==> config.mk <==
export PLATFORM = asap7
export DESIGN_NAME = instruction_fetch_unit_flat
export DESIGN_NICKNAME = d
export VERILOG_FILES = /design/src/rtl/instruction_fetch_unit_pkg.sv /design/src/rtl/instruction_fetch_unit_if.sv /design/src/rtl/instruction_fetch_unit_fetch_queue.sv /design/src/rtl/instruction_fetch_unit.sv /design/src/flat_wrapper.sv
export SDC_FILE = /design/constraint.sdc
export NUM_CORES = 1
export LEC_CHECK = 0
export ABC_AREA = 0
export BUFFER_PORTS_ARGS = -buffer_cell BUFx2_ASAP7_75t_R
export CAP_MARGIN = 20
export CELL_PAD_IN_SITES_DETAIL_PLACEMENT = 1
export CELL_PAD_IN_SITES_GLOBAL_PLACEMENT = 2
export CORE_MARGIN = 1.2
export CORE_UTILIZATION = 30
export CORNER = BC
export DETAILED_ROUTE_END_ITERATION = 10
export HOLD_SLACK_MARGIN = 8.0
export PLACE_DENSITY = 0.7
export SETUP_SLACK_MARGIN = 10.0
export SLEW_MARGIN = 20
export SYNTH_ARGS = -nofsm -noshare
export SYNTH_HDL_FRONTEND = slang
export SYNTH_SLANG_ARGS = --single-unit
==> constraint.sdc <==
# times in ps, capacitances in fF
create_clock -name clk -period 350 [get_ports clk]
set_input_delay 52.5 -clock clk [delete_from_list [all_inputs] [get_ports clk]]
set_output_delay 52.5 -clock clk [all_outputs]
set_load 5 [all_outputs]
==> src/rtl/instruction_fetch_unit_pkg.sv <==
// Shared types and constants for the instruction fetch unit.
package ifu_pkg;
  localparam int XLEN    = 32;
  localparam int PC_STEP = 4;

  typedef enum logic [1:0] {
    IDLE  = 2'd0,
    FETCH = 2'd1,
    FULL  = 2'd2
  } fetch_state_e;

  typedef struct packed {
    logic [XLEN-1:0] pc;
    logic [XLEN-1:0] instr;
  } fetch_entry_t;
endpackage

==> src/rtl/instruction_fetch_unit_if.sv <==
// Fetch-to-decode valid/ready handshake carrying {pc, instruction}.
interface instruction_fetch_unit_if;
  import ifu_pkg::*;
  logic            if_valid;
  logic            if_ready;
  logic [XLEN-1:0] if_instr;
  logic [XLEN-1:0] if_pc;

  modport master (output if_valid, output if_instr, output if_pc, input if_ready);
  modport slave  (input if_valid, input if_instr, input if_pc, output if_ready);
endinterface

==> src/rtl/instruction_fetch_unit_fetch_queue.sv <==
// Shift-register FIFO of fetch entries. Slot 0 is always the head, so the
// head outputs come straight from flops with no read mux.
module fetch_queue
  import ifu_pkg::*;
#(
  parameter int QUEUE_DEPTH = 4,
  localparam int CW = $clog2(QUEUE_DEPTH) + 1
) (
  input  logic          clk,
  input  logic          rst_n,
  input  logic          push,
  input  logic          pop,
  input  logic          flush,
  input  fetch_entry_t  din,
  output fetch_entry_t  head,
  output logic [CW-1:0] count,
  output logic          full,
  output logic          empty
);
  fetch_entry_t  entry_reg  [QUEUE_DEPTH];
  fetch_entry_t  entry_next [QUEUE_DEPTH];
  logic [CW-1:0] count_reg;
  logic [CW-1:0] count_next;

  genvar gi;
  generate
    for (gi = 0; gi < QUEUE_DEPTH; gi++) begin : gen_slot
      fetch_entry_t shift_src;
      if (gi < QUEUE_DEPTH - 1) begin : gen_shift
        assign shift_src = entry_reg[gi+1];
      end else begin : gen_last
        assign shift_src = entry_reg[gi];
      end
      // On pop everything moves down one slot and a push lands at count-1;
      // otherwise a push lands at count.
      assign entry_next[gi] = pop
        ? ((push && count_reg == CW'(gi + 1)) ? din : shift_src)
        : ((push && count_reg == CW'(gi)) ? din : entry_reg[gi]);
    end
  endgenerate

  assign count_next = flush ? '0 : (count_reg + CW'(push) - CW'(pop));

  // Storage and occupancy registers.
  always_ff @(posedge clk or negedge rst_n) begin
    if (!rst_n) begin
      for (int i = 0; i < QUEUE_DEPTH; i++) entry_reg[i] <= '0;
      count_reg <= '0;
    end else begin
      for (int i = 0; i < QUEUE_DEPTH; i++) entry_reg[i] <= entry_next[i];
      count_reg <= count_next;
    end
  end

  assign head  = entry_reg[0];
  assign count = count_reg;
  assign full  = (count_reg == CW'(QUEUE_DEPTH));
  assign empty = (count_reg == '0);
endmodule

==> src/rtl/instruction_fetch_unit.sv <==
// Instruction fetch stage: program counter, fetch FSM and fetch queue.
// Optional IFU_PERF_CNT_EN adds perf_fetched / perf_flushed counters.
module instruction_fetch_unit
  import ifu_pkg::*;
#(
  parameter logic [31:0] RESET_PC    = 32'h0000_0000,
  parameter int          QUEUE_DEPTH = 4,
  parameter int          IMEM_AW     = 8
) (
  input  logic               clk,
  input  logic               rst_n,
  input  logic               fetch_en,
  input  logic               redirect_valid,
  input  logic [31:0]        redirect_pc,
  output logic [IMEM_AW-1:0] imem_addr,
  input  logic [31:0]        imem_data,
  instruction_fetch_unit_if.master dec,
`ifdef IFU_PERF_CNT_EN
  output logic [31:0]        perf_fetched,
  output logic [31:0]        perf_flushed,
`endif
  output logic               misalign_err
);
  localparam int CW = $clog2(QUEUE_DEPTH) + 1;

  fetch_state_e  state_reg;
  logic [31:0]   pc_reg;
  logic          misalign_reg;
  logic          push;
  logic          pop;
  logic [CW-1:0] q_count;
  logic          q_full;
  logic          q_empty;
  fetch_entry_t  q_din;
  fetch_entry_t  q_head;

  assign imem_addr = pc_reg[IMEM_AW+1:2];
  assign pop       = dec.if_valid & dec.if_ready;
  assign push      = (state_reg == FETCH) & ~redirect_valid & (~q_full | pop);
  assign q_din     = '{pc: pc_reg, instr: imem_data};

  fetch_queue #(.QUEUE_DEPTH(QUEUE_DEPTH)) u_queue (
    .clk   (clk),
    .rst_n (rst_n),
    .push  (push),
    .pop   (pop),
    .flush (redirect_valid),
    .din   (q_din),
    .head  (q_head),
    .count (q_count),
    .full  (q_full),
    .empty (q_empty)
  );

  assign dec.if_valid = ~q_empty;
  assign dec.if_instr = q_head.instr;
  assign dec.if_pc    = q_head.pc;
  assign misalign_err = misalign_reg;

  // Fetch FSM with pc and sticky misalign flag; redirect overrides pc advance.
  always_ff @(posedge clk or negedge rst_n) begin
    if (!rst_n) begin
      state_reg    <= IDLE;
      pc_reg       <= RESET_PC;
      misalign_reg <= 1'b0;
    end else begin
      if (redirect_valid) begin
        pc_reg <= {redirect_pc[31:2], 2'b00};
        if (redirect_pc[1:0] != 2'b00) misalign_reg <= 1'b1;
      end else if (push) begin
        pc_reg <= pc_reg + 32'(PC_STEP);
      end
      case (state_reg)
        IDLE: begin
          if (fetch_en) state_reg <= FETCH;
        end
        FETCH: begin
          if (!fetch_en) state_reg <= IDLE;
          else if (push && !pop && q_count == CW'(QUEUE_DEPTH - 1)) state_reg <= FULL;
        end
        FULL: begin
          if (!fetch_en) state_reg <= IDLE;
          else if (pop || redirect_valid) state_reg <= FETCH;
        end
        default: state_reg <= IDLE;
      endcase
    end
  end

`ifdef IFU_PERF_CNT_EN
  // Delivered and flushed instruction counters; an entry popped during a
  // redirect counts as delivered, not flushed.
  always_ff @(posedge clk or negedge rst_n) begin
    if (!rst_n) begin
      perf_fetched <= '0;
      perf_flushed <= '0;
    end else begin
      perf_fetched <= perf_fetched + 32'(pop);
      if (redirect_valid) perf_flushed <= perf_flushed + 32'(q_count) - 32'(pop);
    end
  end
`endif
endmodule

==> src/flat_wrapper.sv <==
// flat-port wrapper written by rule: the top's interface ports become plain ports
module instruction_fetch_unit_flat import ifu_pkg::*;
#(
  parameter logic [31:0] RESET_PC    = 32'h0000_0000,
  parameter int          QUEUE_DEPTH = 4,
  parameter int          IMEM_AW     = 8
)
  (clk, rst_n, fetch_en, redirect_valid, redirect_pc, imem_addr, imem_data, misalign_err, dec_if_valid, dec_if_instr, dec_if_pc, dec_if_ready);
  instruction_fetch_unit_if dec_i ();
  input  logic clk;
  input  logic rst_n;
  input  logic fetch_en;
  input  logic redirect_valid;
  input  logic [31:0] redirect_pc;
  output logic [IMEM_AW-1:0] imem_addr;
  input  logic [31:0] imem_data;
  output logic misalign_err;
  output wire logic [$bits(dec_i.if_valid)-1:0] dec_if_valid;
  output wire logic [$bits(dec_i.if_instr)-1:0] dec_if_instr;
  output wire logic [$bits(dec_i.if_pc)-1:0] dec_if_pc;
  input wire logic [$bits(dec_i.if_ready)-1:0] dec_if_ready;
  assign dec_if_valid = dec_i.if_valid;
  assign dec_if_instr = dec_i.if_instr;
  assign dec_if_pc = dec_i.if_pc;
  assign dec_i.if_ready = dec_if_ready;
  instruction_fetch_unit #(.RESET_PC(RESET_PC), .QUEUE_DEPTH(QUEUE_DEPTH), .IMEM_AW(IMEM_AW)) u_core (.clk(clk), .rst_n(rst_n), .fetch_en(fetch_en), .redirect_valid(redirect_valid), .redirect_pc(redirect_pc), .imem_addr(imem_addr), .imem_data(imem_data), .dec(dec_i), .misalign_err(misalign_err));
endmodule
==> results.py, run 1 <==
metrics = {
    "run_status": {
        "outcome": "finished clean",
    },
    "yosys": {
        "synth_cells": 1331,
        "ys_seq_area_share_pct": 53.84,
        "synth_cell_types": 32,
        "yosysMostFrequentCell": "DFFASRHQNx1",
        "yosys.area.top_type": "DFFASRHQNx1",
        "synth_area_sq_um": 205.6,
        "ys.flop_type": "DFFASRHQNx1",
        "yosys_warnings": 1,
        "yosys.area.top_type_share_pct": 53.84,
        "postSynthAreaPerCell_sq_um": 0.1545,
        "synth-seq-cells": 292,
        "synth-async-reset-ratio_pct": 100.0,
        "synth_common_cells": "DFFASRHQNx1 (292), INVx1 (234), BUFx2 (156)",
        "synth_top_cells_by_area": "DFFASRHQNx1 (54%), BUFx2 (5.5%), AO21x1 (5.4%)",
    },
    "timing": {
        "finalCriticalPeriod_ps": 294.9,
        "min_period_over_period_pct": 84.26,
        "finClkSkew_ps": 8.234,
        "fmax_mhz": 3391,
        "slew_headroom_pct": 23.61,
        "finalSetupViolCount": 0,
        "fin_tns_setup_ps": 0,
        "drv_slew": 0,
        "tightest_slew_ps": 244.4,
        "final_hold_viol_count": 0,
        "rsz0062_at_grt": "no",
    },
    "floorplanning": {
        "initial_utilization_pct": 30.41,
        "row_count": 96,
        "die_x_um": 28.58,
        "dieArea_sq_um": 816.6,
        "design.core.area_sq_um": 676.0,
        "die_y_um": 28.58,
        "num_io_pins": 143,
    },
    "drt": {
        "drc": 0,
        "vias_per_cell": 7.439,
        "m4_length_um": 378,
        "wl_um": 5270,
        "wirelength_m2_um": 2243,
        "firstDrtPassIters": 4,
        "drtIter0Drc": 398,
        "dr_wl_m3_um": 2546,
        "vias": 14740,
        "postRouteAntennaNets": 0,
        "wl_per_cell_um": 2.660,
    },
    "finish": {
        "syn2layout_area_growth_pct": 16.87,
        "drive_above_1_share_pct": 23.62,
        "nets": 1801,
        "num-fill-cells": 3849,
        "antenna_cells": 0,
        "final_cells": 1981,
        "largest_reg_flops": 192,
    },
    "placed_design": {
        "dpl.cell_count": 1877,
        "dp_hpwl_um": 3417,
        "io_buffers": 142,
        "routabilityCongestion": 0.5467,
    },
    "power_and_ir_drop": {
        "clkPwrFrac_pct": 16.7,
        "seq_power_share_pct": 41.8,
        "p_sw_share_pct": 37.41,
        "p_int_mw": 3.694,
        "p_leak_nw": 94.72,
        "ir_worst_vdd_mv": 6.815,
        "pwr-share-comb_pct": 41.6,
        "power.density_mw_per_mm2": 24560,
        "switchingPower_mw": 2.208,
    },
    "clocking": {
        "cts_max_path_buffers": 3,
        "cts_hold_buf": 64,
        "cts_tree": "built",
        "cts_setup_buffers": 0,
        "cts_root_buf": "BUFx8",
        "cts-resized-gates": 0,
        "cts.sinks": 292,
        "htreeDepth": 1,
        "clk_pin_slew_ps": 13,
        "cts_buffers": 18,
        "clock_latency_ps": 70,
    },
    "worst_setup_path": {
        "crit_fanout": 26,
        "crit_path_start_kind": "flip-flop",
        "required_ps": 401,
        "critical_path_class": "reg -> reg",
        "endpoint_kind": "flip-flop",
        "worst_ep_arrival_time_ps": 346,
    },
    "global_routing": {
        "grt_pass1_wl_um": 7993,
        "grt-busiest-layer": "M2",
        "grt_usage_pct": 7.537,
        "use_m4_pct": 1.579,
        "grt_max_degree": 77,
        "m3_usage_pct": 15.08,
        "grt_pass1_vias": 13420,
        "grt_overflow_total": 0,
        "m2_usage_pct": 19.12,
    },
    "flow_run": {
        "max-cap-violations": 0,
    },
    "hold_path": {
        "min_path_type": "in -> async",
    },
}
## layout make-up
| class | instances | area, sq um | share of cell area [%] |
|---|---|---|---|
| Multi-Input combinational cell | 643 | 72.84 | 30.32 |
| Clock inverter | 3 | 0.7727 | 0.3216 |
| Inverter | 234 | 10.24 | 4.260 |
| Tie cell | 292 | 12.77 | 5.316 |
| Timing Repair Buffer | 250 | 19.42 | 8.084 |
| Sequential cell | 292 | 110.7 | 46.07 |
| Tap cell | 241 | 7.028 | 2.925 |
| Clock buffer | 26 | 6.488 | 2.701 |
## cells by family (layout without fill, tap and decap cells)
logic type	Yosys count	in the layout	share of synthesized area, %
XOR/XNOR	2	2	0.1560
AND/OR/NAND/NOR	234	234	10.39
other	1	292	0.02128
AO/OA/AOI/OAI	406	406	24.74
adder cells (fa/ha/maj)	1	1	0.09929
flip-flops	292	292	53.84
buffers and inverters	395	513	10.75
## cells in the final DEF (no fill, tap or decap), types with 39 or more instances in the layout
cell and count:
AO21x1 126, AO221x1 71, AO222x2 61, BUFx2 219, DFFASRHQNx1 292, INVx1 234, NAND2x1 39, NOR2x1 114
OA21x2 39, OAI22x1 63, TIEHIx1 292
## per-stage QoR
step | util [%] | hold WS (ps) | area [sq um] | total power, mW | setup slack, ps
floorplan | - | 35.60 | 218.3 | 4.580 | 86.35
global placement | 33.65 | 38.70 | 227.5 | 4.900 | 65.01
detailed placement | 33.65 | 39.07 | 227.5 | 4.930 | 64.28
CTS | 35.42 | 8.133 | 239.4 | 5.931 | 61.20
global route | 35.54 | 8.196 | 240.2 | 6.109 | 46.44
finish | 35.54 | 8.062 | 240.2 | 5.902 | 55.09
## layer usage
| metal | share of wire [%] | up-vias |
|---|---|---|
| M1 | - | 5044 |
| M2 | 43 | 8857 |
| M3 | 48 | 744 |
| M4 | 7.2 | 92 |
| M5 | 1.9 | 0 |
| M6 | 0 | 0 |
| M7 | 0 | - |
## path summary, 6_finish.rpt
path,startpoint,to,slack [ps],depth (start not counted)
worst max-delay path,u_core.u_queue.count[1],u_core.u_queue.entry_reg[72],55,6
worst min-delay path,rst_n,u_core.u_queue.head[15],8,3
worst max register to register,u_core.u_queue.count[1],u_core.u_queue.entry_reg[72],55,6
worst min register to register,u_core.u_queue.head[32],u_core.u_queue.head[32],39,1
max in group asynchronous,rst_n,u_core.u_queue.entry_reg[95],256,3
min in group clk,imem_data[31],u_core.u_queue.head[31],11,3
## worst max-delay path: stages, from the launching register on
cell	delay, ps
DFFASRHQNx1	58
AND2x2	28
AO21x1	47
AO21x2	62
BUFx6f	35
NOR2x1	13
AO221x1	17
## power by group through the flow
stage	sequential [mW]	combinational (mW)	clock, mW
after floorplan	2.43	2.15	0
after global placement	2.49	2.41	0
after detailed placement	2.49	2.44	0
after CTS	2.47	2.46	1.00
after global routing	2.50	2.57	1.04
final	2.46	2.45	0.985
(Power assumes the default switching activity.)
==> run 2: changes to the inputs <==
--- a/config.mk
+++ b/config.mk
@@ -15,7 +15,7 @@
 export CORNER = BC
 export DETAILED_ROUTE_END_ITERATION = 10
 export HOLD_SLACK_MARGIN = 8.0
-export PLACE_DENSITY = 0.7
+export PLACE_DENSITY = 0.72
 export SETUP_SLACK_MARGIN = 10.0
 export SLEW_MARGIN = 20
 export SYNTH_ARGS = -nofsm -noshare
==> constraint.sdc (replaced) <==
# times in ps, capacitances in fF
create_clock -name clk -period 270 [get_ports clk]
set_input_delay 40.5 -clock clk [delete_from_list [all_inputs] [get_ports clk]]
set_output_delay 40.5 -clock clk [all_outputs]
set_load 5 [all_outputs]
==> results.py, run 2 (same netlist as run 1, synthesis figures left out) <==
metrics = {
    "run_status": {
        "outcome": "finished clean",
    },
    "worst_setup_path": {
        "worstPathCellList": "BUFx3 > NAND2x1 > OR3x1 > BUFx3 > NAND2x1 > NOR2x1 > AO222x2",
        "endpoint_kind": "flip-flop",
        "critical_path_class": "reg -> reg",
        "cp_slowest_stage_delay_ps": 55,
        "crit_fanout": 14,
        "worst_ep_arrival_time_ps": 315,
        "required_ps": 331,
        "crit_path_start_kind": "flip-flop",
        "crit_slowest_cell": "NAND2x1",
    },
    "finish": {
        "final_cell_mix": "DFFASRHQNx1 (292), TIEHIx1 (292), BUFx2 (279)",
        "syn2layout_area_growth_pct": 20.57,
        "antenna_cells": 0,
        "largest_reg_flops": 192,
        "fin_util_pct": 36.67,
        "multi_input_area_sq_um": 72.90,
        "register_area_sq_um": 110.7,
        "num-fill-cells": 3879,
        "drive_above_1_share_pct": 27.39,
        "nets": 1888,
    },
    "timing": {
        "slew_headroom_pct": 38.13,
        "min_period_over_period_pct": 93.77,
        "rsz0062_at_grt": "no",
        "worst_slack_ps": 16.82,
        "tightest_slew_ps": 198.0,
        "finalSetupViolCount": 0,
        "final_hold_viol_count": 0,
        "drv_slew": 0,
        "fin_tns_setup_ps": 0,
        "finClkSkew_ps": 7.337,
        "fmax_mhz": 3950,
        "finalCriticalPeriod_ps": 253.2,
    },
    "clocking": {
        "cts_root_buf": "BUFx8",
        "cts_tree": "built",
        "cts_max_path_buffers": 3,
        "cts.sinks": 292,
        "htreeDepth": 1,
        "cts_buffers": 18,
        "clock_latency_ps": 69,
        "clk_pin_slew_ps": 16,
    },
    "drt": {
        "postRouteAntennaNets": 0,
        "drc": 0,
        "wl_per_cell_um": 2.522,
        "vias": 14900,
        "vias_per_cell": 7.196,
        "wl_um": 5220,
        "drtIter0Drc": 447,
        "firstDrtPassIters": 4,
        "wirelength_m2_um": 2174,
        "dr_wl_m3_um": 2585,
        "m4_length_um": 373,
    },
    "global_routing": {
        "grt_overflow_total": 0,
        "grt_usage_pct": 7.483,
        "grt_max_degree": 88,
        "grt_pass1_wl_um": 7998,
        "grt_pass1_vias": 13800,
    },
    "power_and_ir_drop": {
        "power.density_mw_per_mm2": 31290,
        "p_leak_nw": 100.8,
        "ir_worst_vdd_mv": 8.182,
    },
    "floorplanning": {
        "num_io_pins": 143,
        "die_y_um": 28.58,
        "dieArea_sq_um": 816.6,
        "die_x_um": 28.58,
        "initial_utilization_pct": 30.41,
        "row_count": 96,
        "design.core.area_sq_um": 676.0,
    },
    "placed_design": {
        "dp_hpwl_um": 3536,
        "routabilityCongestion": 0.5429,
        "pre_cts_slack_ps": 22.43,
        "io_buffers": 142,
    },
    "flow_run": {
        "max-cap-violations": 0,
    },
    "hold_path": {
        "min_path_type": "in -> reg",
    },
}
## run 2: cell types whose count changed in the layout (fill, tap and decap cells not counted), sizes merged
cell	change
BUF	+85
INV	+4
## run 2: critical path: cells and delay by family, from the launching register on
| family | cells | cell delay, ps |
|---|---|---|
| AND/OR/NAND/NOR | 4 | 118 |
| AO/OA/AOI/OAI | 1 | 34 |
| buffers and inverters | 2 | 40 |
| flip-flops | 1 | 52 |
## run 2: metal layers
| layer | part of all wire, % | vias up | global-route usage [%] |
|---|---|---|---|
| M7 | 0 | - | 0 |
| M6 | 0 | 0 | 0 |
| M5 | 1.6 | 0 | 0.9518 |
| M4 | 7.1 | 93 | 1.304 |
| M3 | 50 | 776 | 15.49 |
| M2 | 42 | 8807 | 18.65 |
| M1 | - | 5220 | - |
## run 2: area by class of cell
cell class	instances	area share [%]
sequential	292	44.66
tap	241	2.835
timing repair buffer	337	10.73
clock buffer	24	2.665
clock inverter	7	0.4176
tie	292	5.153
multi-input combinational	643	29.41
inverter	234	4.129
## run 2: through the flow
| stage | cell area (sq um) | std cells | hold WS [ps] | power, mW |
|---|---|---|---|---|
| detailed placement | 229.6 | 1895 | 38.55 | 6.411 |
| floorplan | 218.3 | 1622 | 23.60 | 5.939 |
| finish | 247.9 | 2070 | 11.16 | 7.756 |
| CTS | 247.0 | 2061 | 8.059 | 7.774 |
| global placement | 229.6 | 1895 | 38.28 | 6.369 |
| global route | 247.9 | 2070 | 8.213 | 8.023 |
## run 2: power by group
group / total [mW] / leakage (nW) / switching [mW] / internal [mW]
clock: 1.32 / 7.06 / 0.614 / 0.705
combinational: 3.26 / 59.9 / 1.74 / 1.52
sequential: 3.18 / 33.8 / 0.530 / 2.65
## run 2: worst paths after layout
kind / end / cells past startpoint / from / slack, ps
hold / removal: u_core.pc_reg[8] / 4 / redirect_pc[8] / 11
setup / recovery: u_core.pc_reg[7] / 7 / u_core.u_queue.count[1] / 17
min in group asynchronous: u_core.u_queue.entry_reg[33] / 4 / rst_n / 17
hold reg to reg: u_core.u_queue.head[33] / 1 / u_core.u_queue.head[33] / 39
max in group asynchronous: u_core.pc_reg[16] / 4 / rst_n / 184
setup reg to reg: u_core.pc_reg[7] / 7 / u_core.u_queue.count[1] / 17
## run 2: repair_timing
action,in CTS,in global routing
hold buffers,135,2
endpoints found under the setup margin,0,18
endpoints found under the hold margin,191,2
resized for setup,0,2
setup buffers,0,7
==> run 3: changes to the inputs <==
--- a/config.mk
+++ b/config.mk
@@ -8,7 +8,7 @@
 export ABC_AREA = 0
 export BUFFER_PORTS_ARGS = -buffer_cell BUFx2_ASAP7_75t_R
 export CAP_MARGIN = 20
-export CELL_PAD_IN_SITES_DETAIL_PLACEMENT = 1
+export CELL_PAD_IN_SITES_DETAIL_PLACEMENT = 0
 export CELL_PAD_IN_SITES_GLOBAL_PLACEMENT = 2
 export CORE_MARGIN = 1.2
 export CORE_UTILIZATION = 30
==> results.py, run 3 (same netlist as run 1, synthesis figures left out) <==
metrics = {
    "run_status": {
        "outcome": "finished clean",
    },
    "timing": {
        "worst_hold_slack_ps": 8.052,
        "fin_tns_setup_ps": 0,
        "finalCriticalPeriod_ps": 256.7,
        "finClkSkew_ps": 6.239,
        "slew_headroom_pct": 45.92,
        "tightest_slew_ps": 173.0,
        "finalSetupViolCount": 0,
        "rsz0062_at_grt": "no",
        "min_period_over_period_pct": 95.08,
        "drv_slew": 0,
        "fmax_mhz": 3896,
        "final_hold_viol_count": 0,
    },
    "finish": {
        "final_cell_mix": "DFFASRHQNx1 (292), TIEHIx1 (292), BUFx2 (268)",
        "syn2layout_area_growth_pct": 19.41,
        "drive_above_1_share_pct": 26.57,
        "nets": 1871,
        "largest_reg_flops": 192,
        "antenna_cells": 0,
        "stdcell_area_sq_um": 245.5,
    },
    "global_routing": {
        "grt_usage_pct": 7.254,
        "grt_pass1_wl_um": 7725,
        "grt_overflow_total": 0,
        "grt_pass1_vias": 13130,
        "grt_max_degree": 88,
    },
    "drt": {
        "postRouteAntennaNets": 0,
        "vias": 14690,
        "drc": 0,
        "wl_um": 5052,
        "wl_per_cell_um": 2.463,
        "drtIter0Drc": 433,
        "vias_per_cell": 7.160,
        "firstDrtPassIters": 4,
    },
    "flow_run": {
        "max-cap-violations": 0,
    },
    "clocking": {
        "cts_max_path_buffers": 3,
        "cts_tree": "built",
        "htreeDepth": 1,
        "cts.sinks": 292,
        "clock_latency_ps": 67,
        "cts_root_buf": "BUFx8",
        "cts_buffers": 17,
        "clk_pin_slew_ps": 14,
    },
    "worst_setup_path": {
        "critical_path_class": "reg -> reg",
        "required_ps": 330,
        "r2r_cells": 8,
        "crit_fanout": 35,
        "endpoint_kind": "flip-flop",
        "worst_ep_arrival_time_ps": 316,
        "reg2reg_setup_slack_ps": 13,
        "reg2reg_from": "u_core.u_queue.count[1]",
        "reg2reg_to": "u_core.u_queue.entry_reg[139]",
        "crit_path_start_kind": "flip-flop",
    },
    "power_and_ir_drop": {
        "ir_worst_vdd_mv": 8.271,
        "power.density_mw_per_mm2": 31010,
        "p_leak_nw": 99.08,
    },
    "floorplanning": {
        "die_y_um": 28.58,
        "num_io_pins": 143,
        "design.core.area_sq_um": 676.0,
        "row_count": 96,
        "dieArea_sq_um": 816.6,
        "initial_utilization_pct": 30.41,
        "die_x_um": 28.58,
    },
    "placed_design": {
        "io_buffers": 142,
        "routabilityCongestion": 0.5429,
        "dpl_cell_area_sq_um": 229.6,
        "dp_hpwl_um": 3398,
    },
    "hold_path": {
        "min_path_type": "in -> async",
    },
}
[run 3: final cells by class]
cell class	count	area, sq um
flip-flops and latches	292	110.7
clock inverters	4	0.3062
well taps	241	7.028
repair buffers	321	25.46
multi-input cells	643	72.90
inverters	234	10.24
tie cells	292	12.77
clock buffers	24	6.094
fillers	3277	430.6
[run 3: stage by stage]
step / util (%) / total power, mW / setup slack (ps) / std cells
after global routing: 36.31 / 7.883 / 9.942 / 2051
final: 36.31 / 7.613 / 13.30 / 2051
after detailed placement: 33.96 / 6.392 / 22.94 / 1895
after global placement: 33.96 / 6.369 / 21.45 / 1895
after floorplan: - / 5.939 / 11.46 / 1622
after CTS: 36.25 / 7.644 / 18.57 / 2048
[run 3: worst max path at each step]
stage	start	endpoint	slack (ps)	cells past startpoint
2_1_floorplan	u_core.u_queue.count[0]	u_core.u_queue.count[2]	11	9
3_3_place_gp	u_core.u_queue.count[2]	u_core.u_queue.entry_reg[177]	21	6
3_5_place_dp	u_core.u_queue.count[1]	u_core.u_queue.entry_reg[84]	23	7
4_1_cts	u_core.u_queue.count[1]	u_core.u_queue.entry_reg[84]	19	7
5_1_grt	u_core.u_queue.count[1]	u_core.u_queue.entry_reg[139]	10	8
6_report	u_core.u_queue.count[1]	u_core.u_queue.entry_reg[139]	13	8
[run 3: routing by layer]
layer  track usage, %  routed length, um  up-vias
M3              14.43               2428      791
M4              1.294                364       90
M7                  0                  0        -
M1                  -                  -     5184
M5              1.000                 97        0
M2              18.68               2162     8620
M6                  0                  0        0
[run 3: report_power, final]
part           total (mW)  internal [mW]  leakage [nW]  switching (mW)
sequential           3.18           2.65          33.8           0.529
clock                1.21          0.632          6.16           0.577
combinational        3.22           1.51          59.2            1.72
[run 3: worst max-delay path, stage by stage, from the launching register on]
cell and delay [ps]:
DFFASRHQNx1 57, BUFx3 20, AND2x2 14, AND5x1 36
BUFx3 21, NOR2x2 9, BUFx6f 18, AO22x1 35
AO21x1 16
[run 3: what timing repair did]
item,in CTS,in global routing
setup endpoints to repair,0,21
hold buffers,125,0
setup buffers,0,3
endpoints found under the hold margin,190,0
gates resized for setup,0,5
